$ cat src/rtl/mips_pkg.sv
// Shared definitions for the MIPS instruction-fetch slice: fetch FSM encoding,
// instruction size and the default reset vector.
package mips_pkg;

  typedef enum logic [1:0] {
    ST_IDLE  = 2'd0,
    ST_FETCH = 2'd1,
    ST_ISSUE = 2'd2,
    ST_HALT  = 2'd3
  } fetch_state_e;

  localparam int unsigned INSTR_BYTES      = 4;
  localparam logic [31:0] DEFAULT_RESET_PC = 32'h0000_0000;

endpackage

$ cat src/rtl/instruction_fetch_next_pc_32.sv
// Combinational next-PC selection: jr > jump > taken branch > sequential.
// All additions wrap modulo 2^32.
module next_pc_32
  import mips_pkg::*;
(
  input  logic [31:0] pc_i,
  input  logic        branch_taken_i,
  input  logic [15:0] branch_offset_i,
  input  logic        jump_i,
  input  logic [25:0] jump_target_i,
  input  logic        jr_i,
  input  logic [31:0] jr_addr_i,
  output logic [31:0] pc_plus4_o,
  output logic [31:0] next_pc_o
);

  logic signed [31:0] br_disp;

  always_comb begin
    pc_plus4_o = pc_i + 32'(INSTR_BYTES);
    // Word offset: sign-extend the 16-bit immediate and scale by 4.
    br_disp    = {{14{branch_offset_i[15]}}, branch_offset_i, 2'b00};
    next_pc_o  = pc_plus4_o;
    if (jr_i)
      next_pc_o = jr_addr_i;
    else if (jump_i)
      next_pc_o = {pc_plus4_o[31:28], jump_target_i, 2'b00};
    else if (branch_taken_i)
      next_pc_o = pc_plus4_o + $unsigned(br_disp);
  end

endmodule

$ cat src/rtl/instruction_fetch.sv
// Instruction fetch unit: IDLE/FETCH/ISSUE/HALT FSM with imem wait timeout.
// Optional macro IFETCH_ALIGN_CHECK_EN halts on a misaligned jr target.
module instruction_fetch
  import mips_pkg::*;
#(
  parameter logic [31:0] RESET_PC = DEFAULT_RESET_PC,
  parameter int unsigned MAX_WAIT = 15
) (
  input  logic        clock,
  input  logic        reset,
  output logic        imem_req,
  output logic [31:0] imem_addr,
  input  logic        imem_ack,
  input  logic [31:0] imem_data,
  output logic [31:0] instruction,
  output logic        instr_valid,
  input  logic        instr_accept,
  input  logic        branch_taken,
  input  logic [15:0] branch_offset,
  input  logic        jump,
  input  logic [25:0] jump_target,
  input  logic        jr,
  input  logic [31:0] jr_addr,
  output logic [31:0] pc,
  output logic [31:0] pc_plus4,
  output logic        err_timeout,
  output logic        err_misaligned
);

  localparam int WAIT_W = $clog2(MAX_WAIT + 1);

  fetch_state_e      state_q, state_d;
  logic [31:0]       pc_q, pc_d;
  logic [31:0]       instr_q, instr_d;
  logic [WAIT_W-1:0] wait_q, wait_d, wait_inc;
  logic              err_to_q, err_to_d;
  logic              err_mis_q, err_mis_d;
  logic [31:0]       jr_addr_eff;
  logic [31:0]       next_pc;
  logic              jr_misaligned;

`ifdef IFETCH_ALIGN_CHECK_EN
  assign jr_addr_eff   = jr_addr;
  assign jr_misaligned = jr && (jr_addr[1:0] != 2'b00);
`else
  logic unused_jr_lsb;
  assign unused_jr_lsb = ^jr_addr[1:0];
  assign jr_addr_eff   = {jr_addr[31:2], 2'b00};
  assign jr_misaligned = 1'b0;
`endif

  next_pc_32 u_next_pc (
    .pc_i            (pc_q),
    .branch_taken_i  (branch_taken),
    .branch_offset_i (branch_offset),
    .jump_i          (jump),
    .jump_target_i   (jump_target),
    .jr_i            (jr),
    .jr_addr_i       (jr_addr_eff),
    .pc_plus4_o      (pc_plus4),
    .next_pc_o       (next_pc)
  );

  always_comb begin
    state_d     = state_q;
    pc_d        = pc_q;
    instr_d     = instr_q;
    wait_d      = wait_q;
    err_to_d    = err_to_q;
    err_mis_d   = err_mis_q;
    imem_req    = 1'b0;
    instr_valid = 1'b0;
    wait_inc    = wait_q + WAIT_W'(1);
    case (state_q)
      ST_IDLE: state_d = ST_FETCH;
      ST_FETCH: begin
        imem_req = 1'b1;
        if (imem_ack) begin
          instr_d = imem_data;
          wait_d  = '0;
          state_d = ST_ISSUE;
        end else begin
          wait_d = wait_inc;
          if (wait_inc == WAIT_W'(MAX_WAIT)) begin
            err_to_d = 1'b1;
            state_d  = ST_HALT;
          end
        end
      end
      ST_ISSUE: begin
        instr_valid = 1'b1;
        if (instr_accept) begin
          // A misaligned jr freezes pc so the faulting instruction stays visible.
          if (jr_misaligned) begin
            err_mis_d = 1'b1;
            state_d   = ST_HALT;
          end else begin
            pc_d    = next_pc;
            state_d = ST_FETCH;
          end
        end
      end
      ST_HALT: state_d = ST_HALT;
      default: state_d = ST_IDLE;
    endcase
  end

  always_ff @(posedge clock) begin
    if (reset) begin
      state_q   <= ST_IDLE;
      pc_q      <= RESET_PC;
      instr_q   <= '0;
      wait_q    <= '0;
      err_to_q  <= 1'b0;
      err_mis_q <= 1'b0;
    end else begin
      state_q   <= state_d;
      pc_q      <= pc_d;
      instr_q   <= instr_d;
      wait_q    <= wait_d;
      err_to_q  <= err_to_d;
      err_mis_q <= err_mis_d;
    end
  end

  assign imem_addr      = pc_q;
  assign pc             = pc_q;
  assign instruction    = instr_q;
  assign err_timeout    = err_to_q;
  assign err_misaligned = err_mis_q;

endmodule

$ cat config.mk
export PLATFORM = ihp-sg13g2
export DESIGN_NAME = instruction_fetch
export DESIGN_NICKNAME = d
export VERILOG_FILES = /design/src/rtl/mips_pkg.sv /design/src/rtl/instruction_fetch_next_pc_32.sv /design/src/rtl/instruction_fetch.sv
export SDC_FILE = /design/constraint.sdc
export NUM_CORES = 1
export LEC_CHECK = 0
export BUFFER_PORTS_ARGS = -buffer_cell sg13g2_buf_2
export CAP_MARGIN = 0
export CORE_ASPECT_RATIO = 1.25
export CORE_MARGIN = 25
export CORE_UTILIZATION = 53
export CTS_CLUSTER_DIAMETER = 60
export CTS_CLUSTER_SIZE = 6
export DETAILED_ROUTE_END_ITERATION = 12
export PLACE_DENSITY = 0.83
export SYNTH_ARGS = -nofsm -noshare
export SYNTH_HDL_FRONTEND = slang
export SYNTH_SLANG_ARGS = --single-unit
$ cat constraint.sdc
create_clock -name clock -period 2.95 [get_ports clock]
set_input_delay 0 -clock clock [delete_from_list [all_inputs] [get_ports clock]]
set_output_delay 0 -clock clock [all_outputs]
set_load 0.005 [all_outputs]
After elaboration in Yosys (flattened, before gate mapping)
Index checks and enable logic that the tools add are counted.
{"block": "word_totals", "register_bits": 71, "inputBits": 113, "wordCells": 30}
{"block": "classes", "add_sub_neg": 3, "n_eq_ne": 6, "mux": 10, "bitwise_logic": 1, "n_reduce_logical": 5}
{"operator": "$mux 32", "n": 3}
{"operator": "$add 32x3->32 const B", "n": 1}
{"operator": "$add 32x32->32", "n": 1}
{"operator": "$pmux 2 s4", "n": 1}
{"operator": "$mux 2", "n": 3}
{"operator": "$reduce_and 2->1", "n": 3}
{"operator": "$add 4x1->4 const B", "n": 1}
{"operator": "$eq 2x2->1 const B", "n": 2}
{"operator": "$eq 4x4->1 const B", "n": 1}
{"operator": "$mux 4", "n": 1}
{"operator": "$ne 3x3->1 const B", "n": 1}
{"operator": "$reduce_and 3->1", "n": 1}
{"operator": "$eq 2x1->1 const B", "n": 1}
{"operator": "$logic_not 2->1", "n": 1}
{"operator": "$mux 1", "n": 2}
{"operator": "$ne 2x2->1 const B", "n": 1}
{"operator": "$not 1->1", "n": 1}

Longest topological paths before layout
Gate-level depths: netlist of the first run.
{"block": "depth", "word_depth": 5, "mapped_depth": 18, "depth_no_buf": 13}

By module
A second synthesis of the first run with hierarchy kept.
{"block": "hier_totals", "hier_cells": 965, "area_unflattened_um2": 12968.8}
{"mod": "next_pc_32", "instances": 1, "cells_per_inst": 676, "area_per_inst_um2": 6807.1, "seq_area_each_um2": 0.0}
{"mod": "instruction_fetch", "instances": 1, "cells_per_inst": 289, "area_per_inst_um2": 6161.7, "seq_area_each_um2": 3478.2}

Worst setup path after synthesis of the first run
No wires, ideal clock.
{"block": "synth_timing", "path_kind": "reg2reg", "startpoint": "reg pc_q[4] (netlist: imem_addr[4])", "endpoint": "reg pc_q[21] (netlist: imem_addr[21])", "setup_ns": 0.139, "arrival_ns": 2.203, "path_slack_ns": 0.608, "path_stages_with_launch": 16, "path_cell_list": "dfrbpq_1 > buf_16 > nand4_1 > buf_4 > nor3_1 > mux2_1 > a22oi_1 > and2_1 > o21ai_1 > a21o_1 > buf_4 > a221oi_1 > o21ai_1 > mux2_1 > xor2_1 > a221oi_1"}
{"block": "synth_via", "elab_chain_cells": 5}
{"item": "start: declaration", "line_no": "instruction_fetch.sv:33", "source": "logic [31:0] pc_q, pc_d;"}
{"item": "start signal: assignment", "line_no": "instruction_fetch.sv:118", "source": "pc_q <= pc_d;"}
{"item": "$add 32x3->32 (*)", "line_no": "instruction_fetch_next_pc_32.sv:20", "source": "pc_plus4_o = pc_i + 32'(INSTR_BYTES);"}
{"item": "$add 32x32->32", "line_no": "instruction_fetch_next_pc_32.sv:29", "source": "next_pc_o = pc_plus4_o + $unsigned(br_disp);"}
{"item": "$mux 32 (*)", "line_no": "instruction_fetch_next_pc_32.sv:28", "source": "else if (branch_taken_i)"}
{"item": "$mux 32 (*)", "line_no": "instruction_fetch_next_pc_32.sv:26", "source": "else if (jump_i)"}
{"item": "$mux 32 (*)", "line_no": "instruction_fetch_next_pc_32.sv:24", "source": "if (jr_i)"}
Mark *: on every way between the ends. The rest lies on a longest branch, timed or not.
A chain may end at the register's enable or synchronous reset.

Worst setup path after layout of the first run
{"block": "layout_timing", "startpoint": "reg pc_q[5] (netlist: imem_addr[5])", "endpoint": "reg pc_q[14] (netlist: imem_addr[14])"}
The elaborated chain is that of the path after synthesis.

==> metrics.log, run 1 <==
[metrics] Total Routing Usage GR: 12.2%
[metrics] Slew Limit Fails: 0
[metrics] Worst Skew: 0.0174 ns
[metrics] number of well taps: 0
[metrics] number of antenna violations at the first check in global routing: 0
[metrics] final count of hold timing violations: 0
[metrics] number of max-fanout violations in the final report: 1
[metrics] worst setup slack after layout: 0.208 ns
[metrics] class of the most critical setup path: reg2reg
[metrics] maximum fanout along the worst path: 7
[metrics] proportion of layout cells with a drive suffix above 1: 20.9%
[metrics] overflow left after global routing: 0
[metrics] average size of a mapped cell: 12.6 um2
[metrics] CTS root buffer: buf_8
[metrics] Bufs on Longest Clock Path: 2
[metrics] clock insertion delay at the later pin of the skew report: ~0.3 ns
[metrics] startpoint kind of the worst setup timing path: flop
[metrics] Peak supply drop: 4690 uV
[metrics] hold worst-path end: imem_addr[22]
[metrics] number of cells on the worst hold path: 4
[metrics] cells on worst reg2reg path: 14
[metrics] Synth area leader: dfrbpq_1
[metrics] clock tree from TritonCTS: done
[metrics] cell class contributing the biggest share of worst-path delay: simple AND/OR/NAND/NOR gates
[metrics] most utilized layer in the global route result: Metal2
[metrics] DR pass1 iterations: 5
[metrics] # Max-Cap Violations: 0
[metrics] failing checks: max-fanout violations
[metrics] Routed Wire Length: 35.7 mm
[metrics] outcome: finished with violations
[metrics] r2r endpoint: imem_addr[14]
[metrics] post-DP HPWL: 26.9 mm
[metrics] die height: 212 um
[metrics] average via count per standard cell: 6.04
[metrics] Final Net Count: 1353
[metrics] post-route antenna net violation count: 0
[metrics] Worst path most repeated cell: a221oi_1
[metrics] I/O Buffers: about 240
[metrics] summed instance area of the synthesized netlist: 11200 um2
[metrics] Die Wd: 180 um
[metrics] H-Tree Depth: 4
[metrics] Final Cycle Share: 93.0%
[metrics] non-filler cells in the finished layout: 1249
[metrics] number of primary I/O pins: 245
[metrics] type of the tightest min-delay check: in2reg
[metrics] sum of buffers and inverters on the critical path: 2
[metrics] capturing element type of the critical path: flop
[metrics] count of inserted antenna diode cells: 0
[metrics] Metal4 layer usage reported by global route: 0.712%
[metrics] relative area change from synthesis to final layout: 36.3%
[metrics] Metal2 demand-to-capacity share in global routing: a little under a third
[metrics] headroom to the max-slew limit: a little over four fifths
[metrics] placement-stage worst setup slack: 0.318 ns
[metrics] Die Footprint: 38200 um2
[metrics] min Tclk post-route: 2.74 ns
[metrics] pin count of the biggest net entering global routing: 17
[metrics] Yosys reg bits: 69
[metrics] cell breakdown of the critical path: and4_2 -> buf_1 -> nand3_1 -> a21o_1 -> a221oi_1 -> and4_1 -> or2_1 -> a221oi_1 -> or4_1 -> mux2_1 -> xnor2_1 -> a21oi_1 -> a221oi_1 -> dlygate4sd3_1
[metrics] yosys warns: 1
[metrics] cell types with the largest area share after synthesis: dfrbpq_1 30%, nand2_1 8.7%, buf_1 6.1%
[metrics] clock sink count: 69
[metrics] placed cell count: 1153
[metrics] setup repair after global routing missed its margin: false
[metrics] summed negative setup slack over all endpoints: 0 ns
[metrics] Worst Max-Slew Pin Slew: 0.416 ns
[metrics] distinct cell type count after synthesis: 37
[metrics] startpoint of the tightest hold check path: jr_addr[22]
[metrics] power density normalized to cell area: ~190 nW/um2
[metrics] startpoint of the most critical register-to-register path: imem_addr[5]
[metrics] static leakage power: about 440 nW
[metrics] predominant post-synthesis flop cell: dfrbpq_1
[metrics] fraction of synthesized cell area taken by the top area cell type: 30.2%
[metrics] data arrival time of the critical path: 2.93 ns
[metrics] standard cell core area: slightly above 20000 um2
[metrics] Post CTS Setup Buffer Count: 0
[metrics] endpoints failing setup: 0
[metrics] first-pass GRT wire length: 52.1 mm
[metrics] maximum single-stage delay on the critical path: 0.40 ns
[metrics] Vias: between 7000 and 8000
[metrics] worst setup slack for register-to-register paths: just over 0.2 ns
[metrics] share of synthesized area occupied by flip-flops and latches: a little under a third
[metrics] starting density of the core: 54.6%
[metrics] top achievable clock speed: 365 MHz
[metrics] vias in the first global route: 7104
[metrics] TritonCTS Buffers: 17
[metrics] number of remaining DRC errors: 0
[metrics] Metal3 Use GR: around 18%
[metrics] global placer's final weighted congestion: 0.603
[metrics] detail-routed net length per standard cell: 28.6 um
[metrics] violation count after the first detailed-route iteration: 632
[metrics] clock transition at the register clock pins on the worst setup and hold paths after CTS: 0.03 ns
[metrics] required time worst endpoint: 3.13 ns
[metrics] number of instances in the synthesized netlist: 887
[metrics] slowest library cell on the worst path: dlygate4sd3_1
[metrics] FP Rows: 42
==> cells by family (layout without fill, tap and decap cells) <==
group | after synthesis | after routing | share of synthesized area, %
buffers and inverters | 153 | 441 | 11.4
xor gates and xnor gates | 57 | 57 | 7.40
and+or+nand+nor | 410 | 410 | 32.1
DFF | 69 | 69 | 30.2
other | 2 | 76 | 0.130
AOI/OAI and AO/OA | 181 | 181 | 16.3
muxes | 15 | 15 | 2.43
==> state kept, by name (all words and copies together) (netlist names) <==
name / flops
instruction: 32
imem_addr: 30
state_q: 2
err_timeout: 1
wait_q: 4
==> how the worst max path moves through the flow <==
stage                       startpoint             to  slack (ns)  depth (start not counted)
after floorplan           imem_addr[4]  imem_addr[21]        0.61                         15
after global placement    imem_addr[9]  imem_addr[21]        0.35                         13
after detailed placement  imem_addr[5]  imem_addr[21]        0.32                         13
after CTS                 imem_addr[5]  imem_addr[14]        0.21                         14
after global routing      imem_addr[9]  imem_addr[31]        0.02                         12
final                     imem_addr[5]  imem_addr[14]        0.21                         14
==> cell usage in the layout (no fill, tap or decap), types with 7 or more instances in the layout <==
cell type	netlist	layout
nand3b_1	11	11
buf_1	94	74
nand3_1	34	34
a21oi_1	75	75
nor4_1	24	23
a21o_1	12	12
dfrbpq_1	69	69
o21ai_1	58	58
nor3_1	33	33
buf_16	1	16
a221oi_1	19	19
or2_1	11	11
dlygate4sd3_1	0	68
and3_1	7	7
nor2b_1	12	12
xnor2_1	33	33
nand2b_1	19	19
tielo	1	7
nand4_1	13	13
inv_1	36	47
a22oi_1	15	15
buf_2	5	235
xor2_1	24	24
mux2_1	15	15
nand2_1	134	134
tiehi	1	69
and2_1	23	23
nor2_1	70	70
==> timing repair <==
item	4_1_cts	5_1_grt
endpoints found under the setup margin	0	1
hold endpoints to repair	56	3
hold buffers	64	4
gates resized for setup	0	1
==> where the power goes <==
| group | switching (W) | internal [W] |
|---|---|---|
| logic | 0.000216 | 0.000205 |
| registers | 0.0000202 | 0.00131 |
| clock network | 0.000355 | 0.000822 |
==> stage by stage <==
| step | power, W | hold WS, ns | util (%) | area, um2 |
|---|---|---|---|---|
| after floorplan | 0.00155 | 0.106 | - | 11700 |
| after global placement | 0.00169 | 0.170 | 65.0 | 13300 |
| after detailed placement | 0.00169 | 0.175 | 65.0 | 13300 |
| after CTS | 0.00293 | 0.00193 | 74.0 | 15200 |
| after global routing | 0.00302 | 0.0118 | 74.4 | 15200 |
| final | 0.00293 | 0.0253 | 74.4 | 15200 |
==> per-layer routing <==
metal	up-vias	routed length, um
Metal1	3672	-
Metal2	3467	18300
Metal3	404	14900
Metal4	7	2490
Metal5	-	19
==> cell type report <==
| cell class | count | area (um2) |
|---|---|---|
| clock buffers | 17 | 749 |
| multi-input cells | 663 | 6530 |
| inverters | 36 | 196 |
| repair buffers | 377 | 3780 |
| flip-flops and latches | 69 | 3380 |
| clock inverters | 11 | 59.9 |
| fillers | 954 | 5250 |
| tie cells | 76 | 552 |
==> cell usage after synthesis, types with 15 or more instances <==
library cell,number
nand2_1,134
buf_1,94
a21oi_1,75
nor2_1,70
dfrbpq_1,69
o21ai_1,58
inv_1,36
nand3_1,34
nor3_1,33
xnor2_1,33
nor4_1,24
xor2_1,24
and2_1,23
a221oi_1,19
nand2b_1,19
a22oi_1,15
mux2_1,15
==> worst register-to-register path: stages (launching register included) <==
cell and delay (ns):
dfrbpq_1 0.24, and4_2 0.24, buf_1 0.16, nand3_1 0.16
a21o_1 0.15, a221oi_1 0.14, and4_1 0.21, or2_1 0.16
a221oi_1 0.07, or4_1 0.23, mux2_1 0.15, xnor2_1 0.09
a21oi_1 0.09, a221oi_1 0.16, dlygate4sd3_1 0.40
(Power assumes the default switching activity.)
==> inputs of run 2 (changes only) <==
Settings changed: CORE_MARGIN 25 to default, GPL_TIMING_DRIVEN from default to 0.
==> metrics.log, run 2 (same netlist as run 1, synthesis figures left out) <==
[metrics] Metal4 layer usage reported by global route: 0.996% (was 0.712%)
[metrics] post-route antenna net violation count: 0 (unchanged)
[metrics] number of antenna violations at the first check in global routing: 0 (unchanged)
[metrics] Vias: 8026 (was 7550)
[metrics] cells on worst reg2reg path: 19 (was 14)
[metrics] class of the most critical setup path: reg2reg (unchanged)
[metrics] number of cells on the worst hold path: 4 (unchanged)
[metrics] FP Rows: 42 (unchanged)
[metrics] Setup crit start: imem_addr[3] (was imem_addr[5])
[metrics] startpoint of the tightest hold check path: jr_addr[5] (was jr_addr[22])
[metrics] top achievable clock speed: 354 MHz (was 365 MHz)
[metrics] post-DP HPWL: 27.7 mm (was 26.9 mm)
[metrics] capturing element type of the critical path: flop (unchanged)
[metrics] Bufs on Longest Clock Path: 2 (unchanged)
[metrics] clock insertion delay at the later pin of the skew report: 0.29 ns (was 0.30 ns)
[metrics] Cell Area, Placed: 14100 um2 (was 13300 um2)
[metrics] min Tclk post-route: 2.82 ns (was 2.74 ns)
[metrics] clock tree from TritonCTS: done (unchanged)
[metrics] standard cell core area: 20600 um2 (was 20500 um2)
[metrics] Metal2 demand-to-capacity share in global routing: 38.0% (was 31.5%)
[metrics] Die Footprint: 32600 um2 (was 38200 um2)
[metrics] routed length on Metal2: 17.8 mm (was 18.3 mm)
[metrics] clock transition at the register clock pins on the worst setup and hold paths after CTS: 0.03 ns (about the same)
[metrics] number of primary I/O pins: 245 (unchanged)
[metrics] detailed-routed wire length on Metal3: 15.9 mm (was 14.9 mm)
[metrics] global placer's final weighted congestion: 0.591 (was 0.603)
[metrics] # Max-Cap Violations: 0 (unchanged)
[metrics] leading cell type in the layout, fill and taps excluded: buf_2 (unchanged)
[metrics] number of remaining DRC errors: 0 (unchanged)
[metrics] TritonCTS Buffers: 17 (unchanged)
[metrics] CTS root buffer: buf_8 (unchanged)
[metrics] number of well taps: 0 (unchanged)
[metrics] Critical Path Sink: imem_addr[15] (was imem_addr[14])
[metrics] startpoint kind of the worst setup timing path: flop (unchanged)
[metrics] maximum fanout along the worst path: 8 (was 7)
[metrics] count of inserted antenna diode cells: 0 (unchanged)
[metrics] final count of hold timing violations: 0 (unchanged)
[metrics] relative area change from synthesis to final layout: 43.5% (was 36.3%)
[metrics] clock sink count: 69 (unchanged)
[metrics] Slew Limit Fails: 0 (unchanged)
[metrics] r2r endpoint: imem_addr[15] (was imem_addr[14])
[metrics] commonest non-fill, non-tap cells in the layout: 232 x buf_2, 148 x buf_1, 134 x nand2_1 (was 235 x buf_2, 134 x nand2_1, 75 x a21oi_1)
[metrics] power density normalized to cell area: 184 nW/um2 (was 192 nW/um2)
[metrics] failing checks: max-fanout violations (unchanged)
[metrics] Layout fillers: 889 (was 954)
[metrics] required time worst endpoint: 3.13 ns (about the same)
[metrics] overflow left after global routing: 0 (unchanged)
[metrics] detail-routed net length per standard cell: 27.8 um (was 28.6 um)
[metrics] I/O Buffers: 221 (was 235)
[metrics] type of the tightest min-delay check: in2reg (unchanged)
[metrics] post-route design area: 16100 um2 (was 15200 um2)
[metrics] headroom to the max-slew limit: 83.1% (was 83.4%)
[metrics] static leakage power: 410 nW (was 438 nW)
[metrics] number of max-fanout violations in the final report: 1 (unchanged)
[metrics] Final Cycle Share: 95.7% (was 93.0%)
[metrics] pin count of the biggest net entering global routing: 17 (unchanged)
[metrics] vias in the first global route: 7537 (was 7104)
[metrics] startpoint of the most critical register-to-register path: imem_addr[3] (was imem_addr[5])
[metrics] Worst Max-Slew Pin Slew: 0.425 ns (was 0.416 ns)
[metrics] most utilized layer in the global route result: Metal2 (unchanged)
[metrics] starting density of the core: 54.4% (was 54.6%)
[metrics] non-filler cells in the finished layout: 1332 (was 1249)
[metrics] DR pass1 iterations: 5 (unchanged)
[metrics] average via count per standard cell: 6.03 (was 6.04)
[metrics] endpoints failing setup: 0 (unchanged)
[metrics] data arrival time of the critical path: 3.00 ns (was 2.93 ns)
[metrics] outcome: finished with violations (unchanged)
[metrics] first-pass GRT wire length: 54.6 mm (was 52.1 mm)
[metrics] post-route worst hold slack: 0.0181 ns (was 0.0253 ns)
[metrics] Metal4 routed wirelength: 3.28 mm (was 2.49 mm)
[metrics] H-Tree Depth: 4 (unchanged)
[metrics] Metal3 Use GR: 22.5% (was 18.0%)
[metrics] Routed Wire Length: 37.0 mm (was 35.7 mm)
[metrics] placed cell count: 1230 (was 1153)
[metrics] Total Routing Usage GR: 15.0% (was 12.2%)
[metrics] Peak supply drop: 4870 uV (was 4690 uV)
[metrics] die height: 197 um (was 212 um)
[metrics] proportion of layout cells with a drive suffix above 1: 21.2% (was 20.9%)
[metrics] Worst Skew: 0.00283 ns (was 0.0174 ns)
[metrics] Die Wd: 165 um (was 180 um)
[metrics] worst setup slack for register-to-register paths: 0.13 ns (was 0.21 ns)
[metrics] max FFs per register: 32 (unchanged)
[metrics] violation count after the first detailed-route iteration: 675 (was 632)
[metrics] Final Net Count: 1436 (was 1353)
[run 2: cell types whose count changed in the layout (fill, tap and decap cells not counted), sizes merged]
cell and change:
dlygate4sd3 -6, buf +89
[run 2: through the flow]
step / power (W) / setup slack, ns / utilization [%] / setup TNS (ns)
3_3_place_gp: 0.00170 / 0.241 / 66.7 / 0
5_1_grt: 0.00305 / -0.0160 / 78.0 / -0.0276
3_5_place_dp: 0.00172 / -0.120 / 68.4 / -0.396
2_1_floorplan: 0.00155 / 0.608 / - / 0
6_report: 0.00296 / 0.127 / 78.0 / 0
4_1_cts: 0.00295 / -0.0167 / 77.5 / -0.0167
[run 2: power by group]
| group | internal [W] | switching [W] | total, W |
|---|---|---|---|
| clock | 0.000822 | 0.000357 | 0.00118 |
| combinational | 0.000217 | 0.000231 | 0.000448 |
| sequential | 0.00131 | 0.0000187 | 0.00133 |
[run 2: area by class of cell]
class	count	area [um2]	share of cell area, %
buffer	117	1070	6.69
clock buffer	17	749	4.67
clock inverter	11	59.9	0.373
inverter	36	196	1.22
multi-input combinational	663	6580	41.0
sequential	69	3380	21.1
tie	76	552	3.44
timing repair buffer	343	3460	21.6
[run 2: worst max-delay path, cell delays in order, from the launching register on]
cell and delay (ns):
dfrbpq_2 0.21, buf_8 0.08, buf_2 0.11, nand4_1 0.12, buf_2 0.11, buf_4 0.08, buf_2 0.13, a21o_1 0.13
a221oi_1 0.23, nor3_1 0.10, nor4_2 0.19, or2_1 0.13, buf_8 0.08, a221oi_1 0.08, xnor2_1 0.12, nor2_1 0.08
xnor2_1 0.10, o21ai_1 0.09, a221oi_1 0.13, dlygate4sd3_1 0.40
[run 2: timing repair]
action                     in CTS  in global routing
gates resized for setup         2                 10
pin swaps                       2                 11
setup endpoints to repair       9                 16
hold endpoints to repair       54                  0
setup buffers                   3                  9
hold buffers                   62                  0
[run 2: routing by layer]
| metal | share of wire [%] | vias up |
|---|---|---|
| Metal5 | 0.20 | - |
| Metal4 | 8.9 | 11 |
| Metal3 | 43 | 507 |
| Metal2 | 48 | 3663 |
| Metal1 | - | 3845 |
[run 2: worst min path at each step]
stage                     slack, ns         endpoint
final                          0.02     imem_addr[5]
after global routing          0.006     imem_addr[5]
after CTS                     0.002     imem_addr[5]
after detailed placement       0.18   instruction[9]
after global placement         0.17  instruction[15]
after floorplan                0.11   instruction[0]
